==> src/rtl/f_fetch_unit_pkg.sv <==
// Shared definitions for the F-stage fetch unit.
//   f_state_e      : fetch FSM states (request, wait for data, hold for D)
//   F_RESET_PC     : PC after reset, first fetch address
//   F_EXC_VECTOR   : exception entry point, a typical flush target
//   F_IM_BASE/SIZE : default legal instruction window [base, base+size)
//   f_addr_illegal : combinational fetch-address legality test
package f_fetch_unit_pkg;

  typedef enum logic [1:0] {
    F_REQ  = 2'd0,
    F_WAIT = 2'd1,
    F_HOLD = 2'd2
  } f_state_e;

  localparam logic [31:0] F_RESET_PC   = 32'h0000_3000;
  localparam logic [31:0] F_EXC_VECTOR = 32'h0000_4180;
  localparam logic [31:0] F_IM_BASE    = 32'h0000_3000;
  localparam logic [31:0] F_IM_SIZE    = 32'h0000_4000;

  // Misaligned or outside [base, base+size). The upper bound is formed in
  // 33 bits so a window that reaches the top of the address space does not wrap.
  function automatic logic f_addr_illegal(input logic [31:0] addr,
                                          input logic [31:0] base,
                                          input logic [31:0] size);
    logic [32:0] limit;
    limit = {1'b0, base} + {1'b0, size};
    return (addr[1:0] != 2'b00) || (addr < base) || ({1'b0, addr} >= limit);
  endfunction

endpackage

==> src/rtl/f_fetch_unit_addr_check.sv <==
// Combinational fetch-address legality check, also usable by the D-stage
// jr target check.
//   addr    in  32  address to test
//   illegal out 1   misaligned or outside the instruction window
module f_fetch_unit_addr_check
  import f_fetch_unit_pkg::*;
#(
  parameter logic [31:0] IM_BASE = F_IM_BASE,
  parameter logic [31:0] IM_SIZE = F_IM_SIZE
) (
  input  logic [31:0] addr,
  output logic        illegal
);

  assign illegal = f_addr_illegal(addr, IM_BASE, IM_SIZE);

endmodule

==> src/rtl/f_fetch_unit.sv <==
// F-stage fetch unit: owns the PC, reads the instruction memory for it,
// holds the fetched word for D and loads NPC once D accepts. A flush
// redirects to flush_pc from any state.
// Ports:
//   clk, reset                      clock; synchronous active-low reset
//   NPC, D_ready                    next PC from D and D-accept strobe
//   flush, flush_pc                 redirect request and target
//   imem_req/addr/gnt/rvalid/rdata  instruction-memory read port
//   F_PC, F_instr, F_valid, F_adel  fetch result presented to D
//   dbg_state, dbg_drop             FSM state and drop flag for observation
//
// Handshakes: imem_req is a request held high until the cycle imem_gnt is
// seen with it (a transfer happens when both are 1); each grant is answered
// by exactly one imem_rvalid pulse, in order. Toward D, F_valid offers the
// instruction and D_ready takes it; the pair is a transfer only when both
// are 1 in the same cycle, and F holds everything stable until then.
module f_fetch_unit
  import f_fetch_unit_pkg::*;
#(
  parameter logic [31:0] RESET_PC = F_RESET_PC,
  parameter logic [31:0] IM_BASE  = F_IM_BASE,
  parameter logic [31:0] IM_SIZE  = F_IM_SIZE
) (
  input  logic        clk,
  input  logic        reset,
  input  logic [31:0] NPC,
  input  logic        D_ready,
  input  logic        flush,
  input  logic [31:0] flush_pc,
  output logic        imem_req,
  output logic [31:0] imem_addr,
  input  logic        imem_gnt,
  input  logic        imem_rvalid,
  input  logic [31:0] imem_rdata,
  output logic [31:0] F_PC,
  output logic [31:0] F_instr,
  output logic        F_valid,
  output logic        F_adel,
  output f_state_e    dbg_state,
  output logic        dbg_drop
);

  localparam logic RESET_BAD = f_addr_illegal(RESET_PC, IM_BASE, IM_SIZE);

  f_state_e    state_q, state_n;
  logic [31:0] pc_q, pc_n;
  logic [31:0] instr_q, instr_n;
  logic        drop_q, drop_n;
  logic        adel_q, adel_n;
  logic        bad_q, bad_n;    // legality of pc_q, registered with it
  logic        req_q, req_n;

  f_fetch_unit_addr_check #(
    .IM_BASE (IM_BASE),
    .IM_SIZE (IM_SIZE)
  ) u_addr_check (
    .addr    (pc_n),
    .illegal (bad_n)
  );

  always_comb begin
    state_n = state_q;
    pc_n    = pc_q;
    instr_n = instr_q;
    drop_n  = drop_q;
    adel_n  = adel_q;

    // A response owed to an abandoned request is swallowed here.
    if (drop_q && imem_rvalid) drop_n = 1'b0;

    if (flush) begin
      state_n = F_REQ;
      pc_n    = flush_pc;
      adel_n  = 1'b0;
      // A request granted this cycle, or one already in flight whose data has
      // not arrived, will still produce a response that must be thrown away.
      if (state_q == F_REQ && req_q && imem_gnt) drop_n = 1'b1;
      if (state_q == F_WAIT && !imem_rvalid)     drop_n = 1'b1;
    end else begin
      case (state_q)
        F_REQ: begin
          if (req_q && imem_gnt) begin
            state_n = F_WAIT;
          end else if (!drop_q && bad_q) begin
            // Illegal PC: never touch memory, report it as an instruction.
            state_n = F_HOLD;
            adel_n  = 1'b1;
          end
        end
        F_WAIT: begin
          if (imem_rvalid) begin
            instr_n = imem_rdata;
            state_n = F_HOLD;
          end
        end
        F_HOLD: begin
          if (D_ready) begin
            pc_n    = NPC;
            adel_n  = 1'b0;
            state_n = F_REQ;
          end
        end
        default: state_n = F_REQ;
      endcase
    end

    // Registered request: asserted for the cycle after entering REQ with no
    // pending discard and a legal PC, dropped the cycle after the grant.
    req_n = (state_n == F_REQ) && !drop_n && !bad_n;
  end

  always_ff @(posedge clk) begin
    if (!reset) begin
      state_q <= F_REQ;
      pc_q    <= RESET_PC;
      instr_q <= 32'h0;
      drop_q  <= 1'b0;
      adel_q  <= 1'b0;
      bad_q   <= RESET_BAD;
      req_q   <= !RESET_BAD;
    end else begin
      state_q <= state_n;
      pc_q    <= pc_n;
      instr_q <= instr_n;
      drop_q  <= drop_n;
      adel_q  <= adel_n;
      bad_q   <= bad_n;
      req_q   <= req_n;
    end
  end

  assign imem_req  = req_q;
  assign imem_addr = pc_q;
  assign F_PC      = pc_q;
  assign F_valid   = (state_q == F_HOLD);
  assign F_adel    = adel_q;
  assign F_instr   = (F_valid && !adel_q) ? instr_q : 32'h0;
  assign dbg_state = state_q;
  assign dbg_drop  = drop_q;

endmodule

==> config.mk <==
export PLATFORM = ihp-sg13g2
export DESIGN_NAME = f_fetch_unit
export DESIGN_NICKNAME = d
export VERILOG_FILES = /design/src/rtl/f_fetch_unit_pkg.sv /design/src/rtl/f_fetch_unit_addr_check.sv /design/src/rtl/f_fetch_unit.sv
export SDC_FILE = /design/constraint.sdc
export NUM_CORES = 1
export LEC_CHECK = 0
export ABC_AREA = 1
export BUFFER_PORTS_ARGS = -buffer_cell sg13g2_buf_4
export CAP_MARGIN = 10
export CORE_MARGIN = 24
export CORE_UTILIZATION = 33
export CTS_BUF_LIST = sg13g2_buf_4 sg13g2_buf_8 sg13g2_buf_16
export DETAILED_ROUTE_END_ITERATION = 8
export PLACE_DENSITY = 0.61
export SYNTH_ARGS = -nofsm -noshare
export SYNTH_HDL_FRONTEND = slang
export SYNTH_SLANG_ARGS = --single-unit
==> constraint.sdc <==
create_clock -name clk -period 1.35 [get_ports clk]
set_clock_uncertainty 0.1 [all_clocks]
set_input_delay 0.3375 -clock clk [delete_from_list [all_inputs] [get_ports clk]]
set_output_delay 0.3375 -clock clk [all_outputs]
set_load 0.1 [all_outputs]
# == After elaboration in Yosys (flattened, before gate mapping) ==
# Index checks and enable logic that the tools add are counted.
# totals
register_bits,70
in_bits,102
out_inout_bits,102
# classes
n_eq_ne,5
order_cmp,2
n_reduce_logical,23
muxes,18
n_bitwise,2
# op_table
op,n
32-bit 2-to-1 mux,4
"32-bit by 15-bit >= comparator with 1-bit output, second input constant",1
"32-bit by 14-bit < comparator with 1-bit output, second input constant",1
2-bit 2-to-1 mux,5
1-bit logical AND,9
1-bit 2-to-1 mux,7
2-bit one-hot mux with 3 select lines,1
1-bit logical NOT,5
2-bit logical NOT,2
"2-bit inequality test, second input constant",2
4-bit AND reduction,1
2-bit nonzero test,2
3-bit AND reduction,1
"2-bit by 1-bit equality test with 1-bit output, second input constant",1
"2-bit equality test, second input constant",1
1-bit logical OR,2
"2-bit by 1-bit inequality test with 1-bit output, second input constant",1
1-bit inverter,2
1-bit one-hot mux with 2 select lines,1
2-bit OR reduction,1

# == Longest topological paths before layout ==
# Gate-level depths: netlist of run 1.
# depth
word_depth,9
mapped_depth,13
mapped_depth_nobuf,13

# == Hierarchy ==
# A second synthesis of run 1 with hierarchy kept.
# unflattened
hier_cells,558
hier_area_um2,8057.8
# by_module_without_submodules
mod,n_inst,cells_each,area_per_inst_um2
f_fetch_unit,1,527,7789.2
f_fetch_unit_addr_check,1,31,268.5

# == Worst setup path before layout of run 1 ==
# OpenSTA, ideal clock, no wires.
# synth_timing
kind,flip-flop to output port
start,"reg state_q[1], in the netlist dbg_state[1]"
end,out F_instr[10]
stages_incl_launch_ff,7
n_path_buf,2
required_time_ns,0.912
path_slack_ns,-1.409
arrival_ns,2.321
cell_sequence,dfrbpq_1 > inv_1 > nor2_1 > nand2b_1 > buf_1 > buf_1 > nor2_1
# synth_via
elab_chain_len,3
# synth_lines
item,line,text
from (decl),f_fetch_unit.sv:45,"f_state_e state_q, state_n;"
from (signal assigned),f_fetch_unit.sv:122,state_q <= state_n;
2-bit equality test,f_fetch_unit.sv:135,assign F_valid = (state_q == F_HOLD);
via F_valid,f_fetch_unit.sv:37,"output logic F_valid,"
1-bit logical AND,f_fetch_unit.sv:137,assign F_instr = (F_valid && !adel_q) ? instr_q : 32'h0;
32-bit 2-to-1 mux,f_fetch_unit.sv:137,
to (decl),f_fetch_unit.sv:36,"output logic [31:0] F_instr,"
# The timed path passes the listed nets, and every way through them passes these cells.

# == Worst setup path in the final report of run 1 ==
# layout_timing
start,"reg state_q[1], in the netlist dbg_state[1]"
end,out F_instr[5]
# layout_via
elab_chain_len,3
# layout_lines
item,line
2-bit equality test,f_fetch_unit.sv:135
1-bit logical AND,f_fetch_unit.sv:137
32-bit 2-to-1 mux,f_fetch_unit.sv:137
# No other way between the ends.

==> results of run 1 <==
[state kept, by name (all words and copies together), names as in the netlist]
name       count
F_adel         1
dbg_drop       1
instr_q       32
bad_q          1
F_PC          32
dbg_state      2
imem_req       1
[how the worst min path moves through the flow]
stage | from | endpoint
6_report | NPC[10] | F_PC[10]
4_1_cts | NPC[10] | F_PC[10]
3_5_place_dp | instr_q[4] | instr_q[4]
5_1_grt | NPC[10] | F_PC[10]
2_1_floorplan | instr_q[10] | instr_q[10]
3_3_place_gp | instr_q[8] | instr_q[8]
[layout by cell type, fill, tap and decap left out, drive strengths merged]
cell type,instances
buf,315
tiehi,70
nand2b,21
a21oi,49
nand4,1
nor2b,6
nor2,67
nand2,91
a22oi,11
o21ai,33
inv,49
dfrbpq,70
nor3,3
nand3,31
[area by class of cell]
type / count / share of cell area
repair buffers: 298 / 0.361
inverters: 39 / 0.0184
flip-flops and latches: 70 / 0.283
clock buffers: 17 / 0.0617
multi-input cells: 313 / 0.229
clock inverters: 10 / 0.00448
tie cells: 70 / 0.0419
[power by group through the flow]
stage                     registers, W  clock network [W]  logic [W]
after floorplan                0.00318                  0   0.000478
after global placement         0.00297                  0    0.00112
after detailed placement       0.00297                  0    0.00113
after CTS                      0.00295            0.00258    0.00117
after global routing           0.00295            0.00268    0.00124
final                          0.00294            0.00253    0.00117
[routing by layer]
layer | vias to the layer above | routed length, um | track usage
Metal2 | 1765 | 10900 | 0.190
Metal3 | 52 | 9790 | 0.128
Metal5 | - | 9 | 0
Metal1 | 2168 | - | -
Metal4 | 4 | 264 | 0
[Yosys cell counts]
cell,instances
a21oi_1,49
a22oi_1,11
buf_1,53
buf_2,6
buf_4,1
buf_8,3
dfrbpq_1,70
inv_1,38
inv_4,1
nand2_1,82
nand2_2,9
nand2b_1,21
nand3_1,31
nand4_1,1
nor2_1,63
nor2_2,4
nor2b_1,5
nor2b_2,1
nor3_1,2
nor3_2,1
o21ai_1,33
tiehi,1
[cells by family after synthesis]
group,Yosys count
AND/OR/NAND/NOR,220
buffers and inverters,102
AO/OA/AOI/OAI,93
flip-flops,70
other,1
[tightest hold or removal path, cell delays in order]
cell and delay [ns]:
buf_4 0.06, nand3_1 0.04, a21oi_1 0.05
[stage by stage]
stage	setup slack, ns	total power, W
2_1_floorplan	-0.556	0.00366
3_3_place_gp	-0.212	0.00409
3_5_place_dp	-0.218	0.00410
4_1_cts	-0.163	0.00669
5_1_grt	-0.248	0.00687
6_report	-0.154	0.00665
[timing repair]
action	in CTS	in global routing
endpoints found under the setup margin	36	83
resized for setup	49	13
setup buffers	7	4
pin swaps	28	11
hold buffers	0	0
==> reports/qor.txt, run 1 <==
CTS max path bufs: 2
Worst Setup End Kind: output port
Syn Inst Count: 486
Area Overhead vs Synth: 78.2%
n_taps: 0
Synth area leaders: dfrbpq_1, nand2_1, nor2_1, a21oi_1, buf_1
final setup violation count: 34
Simple-Gate Fraction of Synth Area: 0.260
worst r2r path cells: 14
grt ovf: 0
H-Tree Level Count: 4
failing checks: fanout limit, setup timing
Worst Tran Pin Value: 0.173 ns
top cell type's share of synthesized area: 0.503
mapped cell area: 6810 sq um
LEAKAGE: 612 nW
share of cells above drive strength 1: 0.388
CP delay by family, top: buffers and inverters
Initial Util: 0.339
critical path type: flip-flop to output port
routed len/inst: 25.7 um
FF-to-FF End: imem_req
P per Cell Area: 548 nW/um^2
Core Util, Final: 0.605
final instance area: 12100 sq um
Synthesis Warnings: 1
# rows: 37
die height: 192 um
CTS tree: done
combinational power share: 0.176
final hold viol count: 0
DP HPWL: 17700 um
layout net count: 911
cell internal pwr: 0.00513 W
vias in the first global route: 4336
Sw Share: 0.229
antenna cells: 0
initial antenna violation count: 0
worst hold slack: 0.133 ns
Avg Inst Size Synth: 14.0 sq um
max-cap violations: 0
worst hold path depth: 3
P_sw: 0.00152 W
fin crit period: 1.50 ns
CP cell instances: inv_4, nor2_2, nand2b_1, buf_8, buf_16, nor2_2, buf_8
dpl cell area: 10700 sq um
Rel. slew slack: 0.931
total global-route track usage: 0.0778
slowest cell on the critical path: dfrbpq_2
Max IR drop VDD: 15800 uV
cell count after placement: 781
crit share post-route: 1.11
post-synthesis register bit count: 70
r2r startpoint: dbg_state[0]
CTS buffer count: 17
Buffers & Inverters on Critical Path: 4
Clk pwr share: 0.381
register area share after synthesis: 0.503
DRT Pass-1 Iters: 4
Fillers: 1087
overall die area: 36700 sq um
area of the multi-input gates: 2780 sq um
post-synthesis mux area share: 0
compound-gate portion of the synthesized area: 0.127
Setup TNS: -4.71 ns
Routed WL: 21000 um
I/O pins: 204
remaining antenna violation count: 0
routed vias/inst: 4.88
PortBufs: 203
first-pass GRT wire length: 31400 um
CP startpoint kind: flip-flop
data arrival time of the critical path: 1.07 ns
critical path peak fanout: 6
number of cells on the critical path: 7
Fmax: 0.665 GHz
WP data required: 0.91 ns
Reg clk slew, reported paths: 0.03 ns
via count: 3989
cell taking the most area after synthesis: dfrbpq_1
main combinational cell family by area after synthesis: simple AND/OR/NAND/NOR gates
status: finished, violations left
Clock Sinks: 70
root buffer cell: buf_8
Post-route DRC: 0
Reg area: 3430 sq um
largest net degree at the start of global routing: 17
core footprint: 20100 sq um
crit path capture: F_instr[5]
DR iter-0 viols: 216
Reg power frac: 0.443
Netlist cell types: 22
max-fanout violation count: 1
Hold Crit Class: input port to flip-flop
setup ws final: -0.154 ns
max incr delay on CP: 0.20 ns
Worst-Skew Late Latency: 0.29 ns
R2R setup slack: -0.11 ns
unrepaired setup endpoints after global routing: yes
Final Instance Count excl. Fillers: 817
Slew Limit Fails: 0
Crit. Startpoint: dbg_state[1]
gpl congestion: 0.606
post-synthesis xor/xnor area fraction: 0
DIE WIDTH: 192 um
Note: power is estimated with default switching activity, not from simulation.
==> run 2: changes to the inputs <==
==> constraint.sdc (replaced) <==
create_clock -name clk -period 1.35 [get_ports clk]
set_clock_uncertainty 0.1 [all_clocks]
set_input_delay 0.0675 -clock clk [delete_from_list [all_inputs] [get_ports clk]]
set_output_delay 0.0675 -clock clk [all_outputs]
set_load 0.1 [all_outputs]
==> reports/qor.txt, run 2 (synthesized netlist as in run 1, its figures left out) <==
failing checks: hold timing, fanout limit, setup timing
worst hold slack: -0.0300 ns (-0.163 ns)
most common cell after layout, fill and taps aside: buf_4
Crit. Startpoint: D_ready
slowest cell on the critical path: dlygate4sd3_1
R2R setup slack: -0.02 ns (+0.09 ns)
grt ovf: 0 (unchanged)
Reg power frac: 0.434 (-0.009)
CTS tree: done
data arrival time of the critical path: 1.45 ns (+0.38 ns)
share of cells above drive strength 1: 0.348 (-0.0397)
status: finished, violations left
largest net degree at the start of global routing: 17 (unchanged)
CP delay by family, top: simple AND/OR/NAND/NOR gates
DIE WIDTH: 192 um (unchanged)
most frequent cells in the layout: buf_4, dlygate4sd3_1, tiehi, nand2_1, dfrbpq_1
CTS buffer count: 17 (unchanged)
gpl congestion: 0.605 (-0.13%)
Initial Util: 0.339 (unchanged)
final setup violation count: 19 (-44%)
P_sw: 0.00155 W (+2.2%)
via count: 4233 (+6.1%)
Clock Sinks: 70 (unchanged)
first-pass GRT wire length: 33600 um (+7.1%)
final hold viol count: 3 (+3)
routed vias/inst: 4.76 (-2.6%)
number of cells on the critical path: 14 (+7)
initial antenna violation count: 0 (unchanged)
# rows: 37 (unchanged)
Reg clk slew, reported paths: 0.03 ns (about the same)
P per Cell Area: 510 nW/um^2 (-6.8%)
FF-to-FF End: imem_req
CP startpoint kind: input port
die height: 192 um (unchanged)
H-Tree Level Count: 4 (unchanged)
Worst Setup End Kind: flip-flop
Worst Tran Pin Value: 0.172 ns (-0.000998 ns)
DR iter-0 viols: 191 (-12%)
overall die area: 36700 sq um (unchanged)
crit share post-route: 1.02 (-0.0939)
critical path type: input port to flip-flop
unrepaired setup endpoints after global routing: yes
r2r startpoint: dbg_state[0]
setup ws final: -0.0268 ns (+0.127 ns)
worst r2r path cells: 13 (-1)
combinational power share: 0.193 (+0.017)
max-cap violations: 0 (unchanged)
critical path peak fanout: 8 (+2)
max-fanout violation count: 1 (unchanged)
Buffers & Inverters on Critical Path: 4 (unchanged)
fin crit period: 1.38 ns (-0.127 ns)
I/O pins: 204 (unchanged)
total global-route track usage: 0.0827 (+0.00484)
core footprint: 20100 sq um (unchanged)
Routed WL: 22200 um (+5.6%)
Fmax: 0.726 GHz (+9.2%)
crit path capture: imem_req
CTS max path bufs: 2 (unchanged)
DRT Pass-1 Iters: 4 (unchanged)
dpl cell area: 10400 sq um (-3.2%)
routed len/inst: 24.9 um (-3.1%)
max incr delay on CP: 0.36 ns (+0.16 ns)
final instance area: 13300 sq um (+9.6%)
Post-route DRC: 0 (unchanged)
Fillers: 962 (-11%)
Max IR drop VDD: 10600 uV (-33%)
Slew Limit Fails: 0 (unchanged)
WP data required: 1.43 ns (+0.52 ns)
CP cell instances: dlygate4sd3_1, buf_4, nand3_1, buf_8, buf_8, nand2_1, nand3_1, nand2_1, nand2_2, nor2_2, nand2_2, nor2_2, nand3_1, nand2_1
Area Overhead vs Synth: 95.3%
Worst-Skew Late Latency: 0.29 ns (about the same)
remaining antenna violation count: 0 (unchanged)
Final Instance Count excl. Fillers: 890 (+8.9%)
worst hold start: NPC[13]
n_taps: 0 (unchanged)
LEAKAGE: 572 nW (-6.5%)
DP HPWL: 17100 um (-3.8%)
Rel. slew slack: 0.931 (about the same)
root buffer cell: buf_8
cell internal pwr: 0.00523 W (+2.1%)
vias in the first global route: 4642 (+7.1%)
Clk pwr share: 0.374 (-0.007)
PortBufs: 203 (unchanged)
Sw Share: 0.229 (about the same)
layout net count: 984 (+8.0%)
cell count after placement: 753 (-3.6%)
antenna cells: 0 (unchanged)
Hold Crit Class: input port to flip-flop
## run 2: cell count changes in the layout (fill, tap and decap cells not counted), moves of 2 or more
cell           previous run  this run
dlygate4sd3_1             0        90
nand2_1                  77        70
nand2_2                  14        21
buf_4                   183       177
buf_2                    10         5
buf_16                   21        17
buf_1                    58        56
## run 2: worst min-delay path by stage
stage,end,cells past startpoint
after floorplan,F_PC[2],2
after global placement,F_PC[7],3
after detailed placement,F_PC[10],3
after CTS,F_PC[19],5
after global routing,F_PC[14],5
final,F_PC[13],5
## run 2: area by class of cell
class / instances / area (sq um) / area share
clock buffers: 17 / 749 / 0.0563
clock inverters: 10 / 54.4 / 0.00409
inverters: 39 / 220 / 0.0165
multi-input cells: 313 / 2810 / 0.211
flip-flops and latches: 70 / 3430 / 0.258
tie cells: 70 / 508 / 0.0382
repair buffers: 371 / 5530 / 0.415
## run 2: repair_timing
item / CTS / global route
endpoints found under the setup margin: 34 / 42
pin swaps: 12 / 14
setup buffers: 15 / 7
hold endpoints to repair: 65 / 0
hold buffers: 92 / 0
resized for setup: 47 / 20
## run 2: through the flow
step	worst slack, ns	TNS (ns)	util	power, W
final	-0.0268	-0.151	0.663	0.00679
after global routing	-0.0960	-2.61	0.663	0.00702
after CTS	-0.0166	-0.188	0.657	0.00682
after detailed placement	-0.0351	-0.0351	0.517	0.00405
after global placement	0.0325	0	0.517	0.00405
after floorplan	-0.286	-9.13	-	0.00366
## run 2: power groups by stage
| stage | Clock [W] | Sequential (W) | Combinational [W] |
|---|---|---|---|
| floorplan | 0 | 0.00318 | 0.000478 |
| global placement | 0 | 0.00297 | 0.00108 |
| detailed placement | 0 | 0.00297 | 0.00108 |
| CTS | 0.00259 | 0.00294 | 0.00129 |
| global route | 0.00268 | 0.00295 | 0.00138 |
| finish | 0.00254 | 0.00294 | 0.00131 |
## run 2: per-layer routing
metal,vias to the layer above,part of all wire,routed length [um],global-route usage
Metal4,0,0.011,254,0.00159
Metal3,38,0.45,10000,0.134
Metal5,-,0,0,0
Metal2,1885,0.54,11900,0.202
Metal1,2310,-,-,-
## run 2: tightest hold or removal path, cell delays in order
cell	delay, ns
buf_4	0.06
nand2_1	0.04
nand2_1	0.05
nand2_1	0.05
nand3_1	0.06
==> run 3: changes to the inputs <==
--- a/config.mk
+++ b/config.mk
@@ -12,6 +12,7 @@
 export CORE_UTILIZATION = 33
 export CTS_BUF_LIST = sg13g2_buf_4 sg13g2_buf_8 sg13g2_buf_16
 export DETAILED_ROUTE_END_ITERATION = 8
+export GPL_TIMING_DRIVEN = 0
 export PLACE_DENSITY = 0.61
 export SYNTH_ARGS = -nofsm -noshare
 export SYNTH_HDL_FRONTEND = slang
==> reports/qor.txt, run 3 (synthesized netlist as in run 1, its figures left out) <==
first-pass GRT wire length: 35800 um (+6.6%)
Fillers: 931 (-3.2%)
via count: 4461 (+5.4%)
Post-route DRC: 0 (unchanged)
# rows: 37 (unchanged)
share of cells above drive strength 1: 0.358 (+0.00967)
setup ws final: -0.0230 ns (+0.00380 ns)
CTS tree: done
I/O pins: 204 (unchanged)
CTS max path bufs: 2 (unchanged)
antenna cells: 0 (unchanged)
total global-route track usage: 0.0882 (+0.00551)
DR iter-0 viols: 190 (-0.52%)
most common cell after layout, fill and taps aside: buf_4
DIE WIDTH: 192 um (unchanged)
routed vias/inst: 4.78 (+0.53%)
Worst Tran Pin Value: 0.216 ns (+0.0437 ns)
CP startpoint kind: flip-flop
Hold Crit Class: input port to flip-flop
Worst-Skew Late Latency: 0.29 ns (about the same)
largest net degree at the start of global routing: 17 (unchanged)
Metal2 Use GR: 0.224 (+0.0216)
vias in the first global route: 4794 (+3.3%)
Fmax: 0.728 GHz (+0.28%)
DP HPWL: 18300 um (+7.2%)
DRT Pass-1 Iters: 4 (unchanged)
n_taps: 0 (unchanged)
gpl congestion: 0.611 (+0.89%)
data arrival time of the critical path: 1.45 ns (about the same)
grt ovf: 0 (unchanged)
grt peak-use layer: Metal2
Clock Sinks: 70 (unchanged)
Metal4 usage: 0 (-0.00159)
Metal3 wire length: 10400 um (+3.8%)
final hold viol count: 0 (-3)
Rel. slew slack: 0.914 (-0.0174)
remaining antenna violation count: 0 (unchanged)
LEAKAGE: 546 nW (-4.5%)
critical path type: flip-flop to flip-flop
routed len/inst: 25.6 um (+2.5%)
max-fanout violation count: 1 (unchanged)
routed wl Metal4: 319 um (+26%)
PortBufs: 203 (unchanged)
Worst Setup End Kind: flip-flop
Routed WL: 23800 um (+7.5%)
overall die area: 36700 sq um (unchanged)
max-cap violations: 0 (unchanged)
unrepaired setup endpoints after global routing: yes
most frequent cells in the layout: buf_4, dlygate4sd3_1, buf_1, tiehi, dfrbpq_1
WP data required: 1.42 ns (about the same)
crit share post-route: 1.02 (-0.00281)
final instance area: 13900 sq um (+4.4%)
H-Tree Level Count: 4 (unchanged)
DRT Metal2 WL: 13100 um (+10%)
DP Worst Slack: -0.306 ns (-0.271 ns)
Max IR drop VDD: 13900 uV (+31%)
Reg clk slew, reported paths: 0.03 ns (about the same)
worst hold slack: 0.00379 ns (+0.0338 ns)
Metal3 Usage GRT: 0.138 (+0.00397)
P per Cell Area: 494 nW/um^2 (-3.1%)
Slew Limit Fails: 0 (unchanged)
initial antenna violation count: 0 (unchanged)
CTS buffer count: 17 (unchanged)
die height: 192 um (unchanged)
Initial Util: 0.339 (unchanged)
failing checks: fanout limit, setup timing
dpl cell area: 10600 sq um (+2.3%)
status: finished, violations left
critical path peak fanout: 8 (unchanged)
layout net count: 1027 (+4.4%)
Area Overhead vs Synth: 104%
fin crit period: 1.37 ns (-0.00380 ns)
root buffer cell: buf_8
final setup violation count: 2 (-17)
core footprint: 20100 sq um (unchanged)
-- run 3: cell types whose count changed in the layout (fill, tap and decap cells not counted), sizes merged --
cell	delta
buf	+36
dlygate4sd3	+7
-- run 3: final cells by class --
cell class	count	area, sq um	area share
buffer	63	606	0.0436
sequential	70	3430	0.247
multi-input combinational	313	2860	0.206
clock inverter	10	54.4	0.00392
timing repair buffer	351	5460	0.393
clock buffer	17	749	0.0540
tie	70	508	0.0366
inverter	39	220	0.0158
-- run 3: worst paths after layout --
kind	depth (start not counted)	startpoint	endpoint	slack (ns)
worst min register to register	2	instr_q[5]	instr_q[5]	0.20
worst max register to register	14	dbg_state[0]	imem_req	-0.02
worst min-delay path	5	NPC[14]	F_PC[14]	0.004
worst max-delay path	14	dbg_state[0]	imem_req	-0.02
-- run 3: timing repair --
| item | 4_1_cts | 5_1_grt |
|---|---|---|
| setup endpoints to repair | 60 | 75 |
| resized for setup | 73 | 34 |
| endpoints found under the hold margin | 66 | 0 |
| hold buffers | 97 | 0 |
| pin swaps | 35 | 12 |
| setup buffers | 18 | 6 |
-- run 3: power by group --
group | internal [W] | total, W | switching, W
sequential | 0.00290 | 0.00294 | 0.0000405
clock | 0.00179 | 0.00253 | 0.000739
combinational | 0.000596 | 0.00139 | 0.000797
-- run 3: worst max-delay path: stages (launching register included) --
cell and delay, ns:
dfrbpq_2 0.19, inv_4 0.04, nand3_1 0.08, buf_4 0.10, buf_8 0.08, buf_16 0.07
nand2_1 0.03, nand3_1 0.07, nand2_1 0.07, nand2_1 0.07, nor2_2 0.08, nand2_2 0.06
nor2_2 0.08, nand3_1 0.08, nand2_1 0.04
-- run 3: layer usage --
metal   vias to the layer above  part of all wire
Metal1                     2395                 -
Metal2                     2005              0.55
Metal3                       61              0.44
Metal4                        0             0.013
Metal5                        -                 0
-- run 3: through the flow --
step	cells	total power (W)	utilization	setup TNS (ns)
floorplan	555	0.00366	-	-9.13
global placement	758	0.00406	0.518	-0.0236
detailed placement	788	0.00408	0.529	-8.22
CTS	930	0.00689	0.681	-0.0562
global route	933	0.00708	0.692	-1.77
finish	933	0.00686	0.692	-0.0236
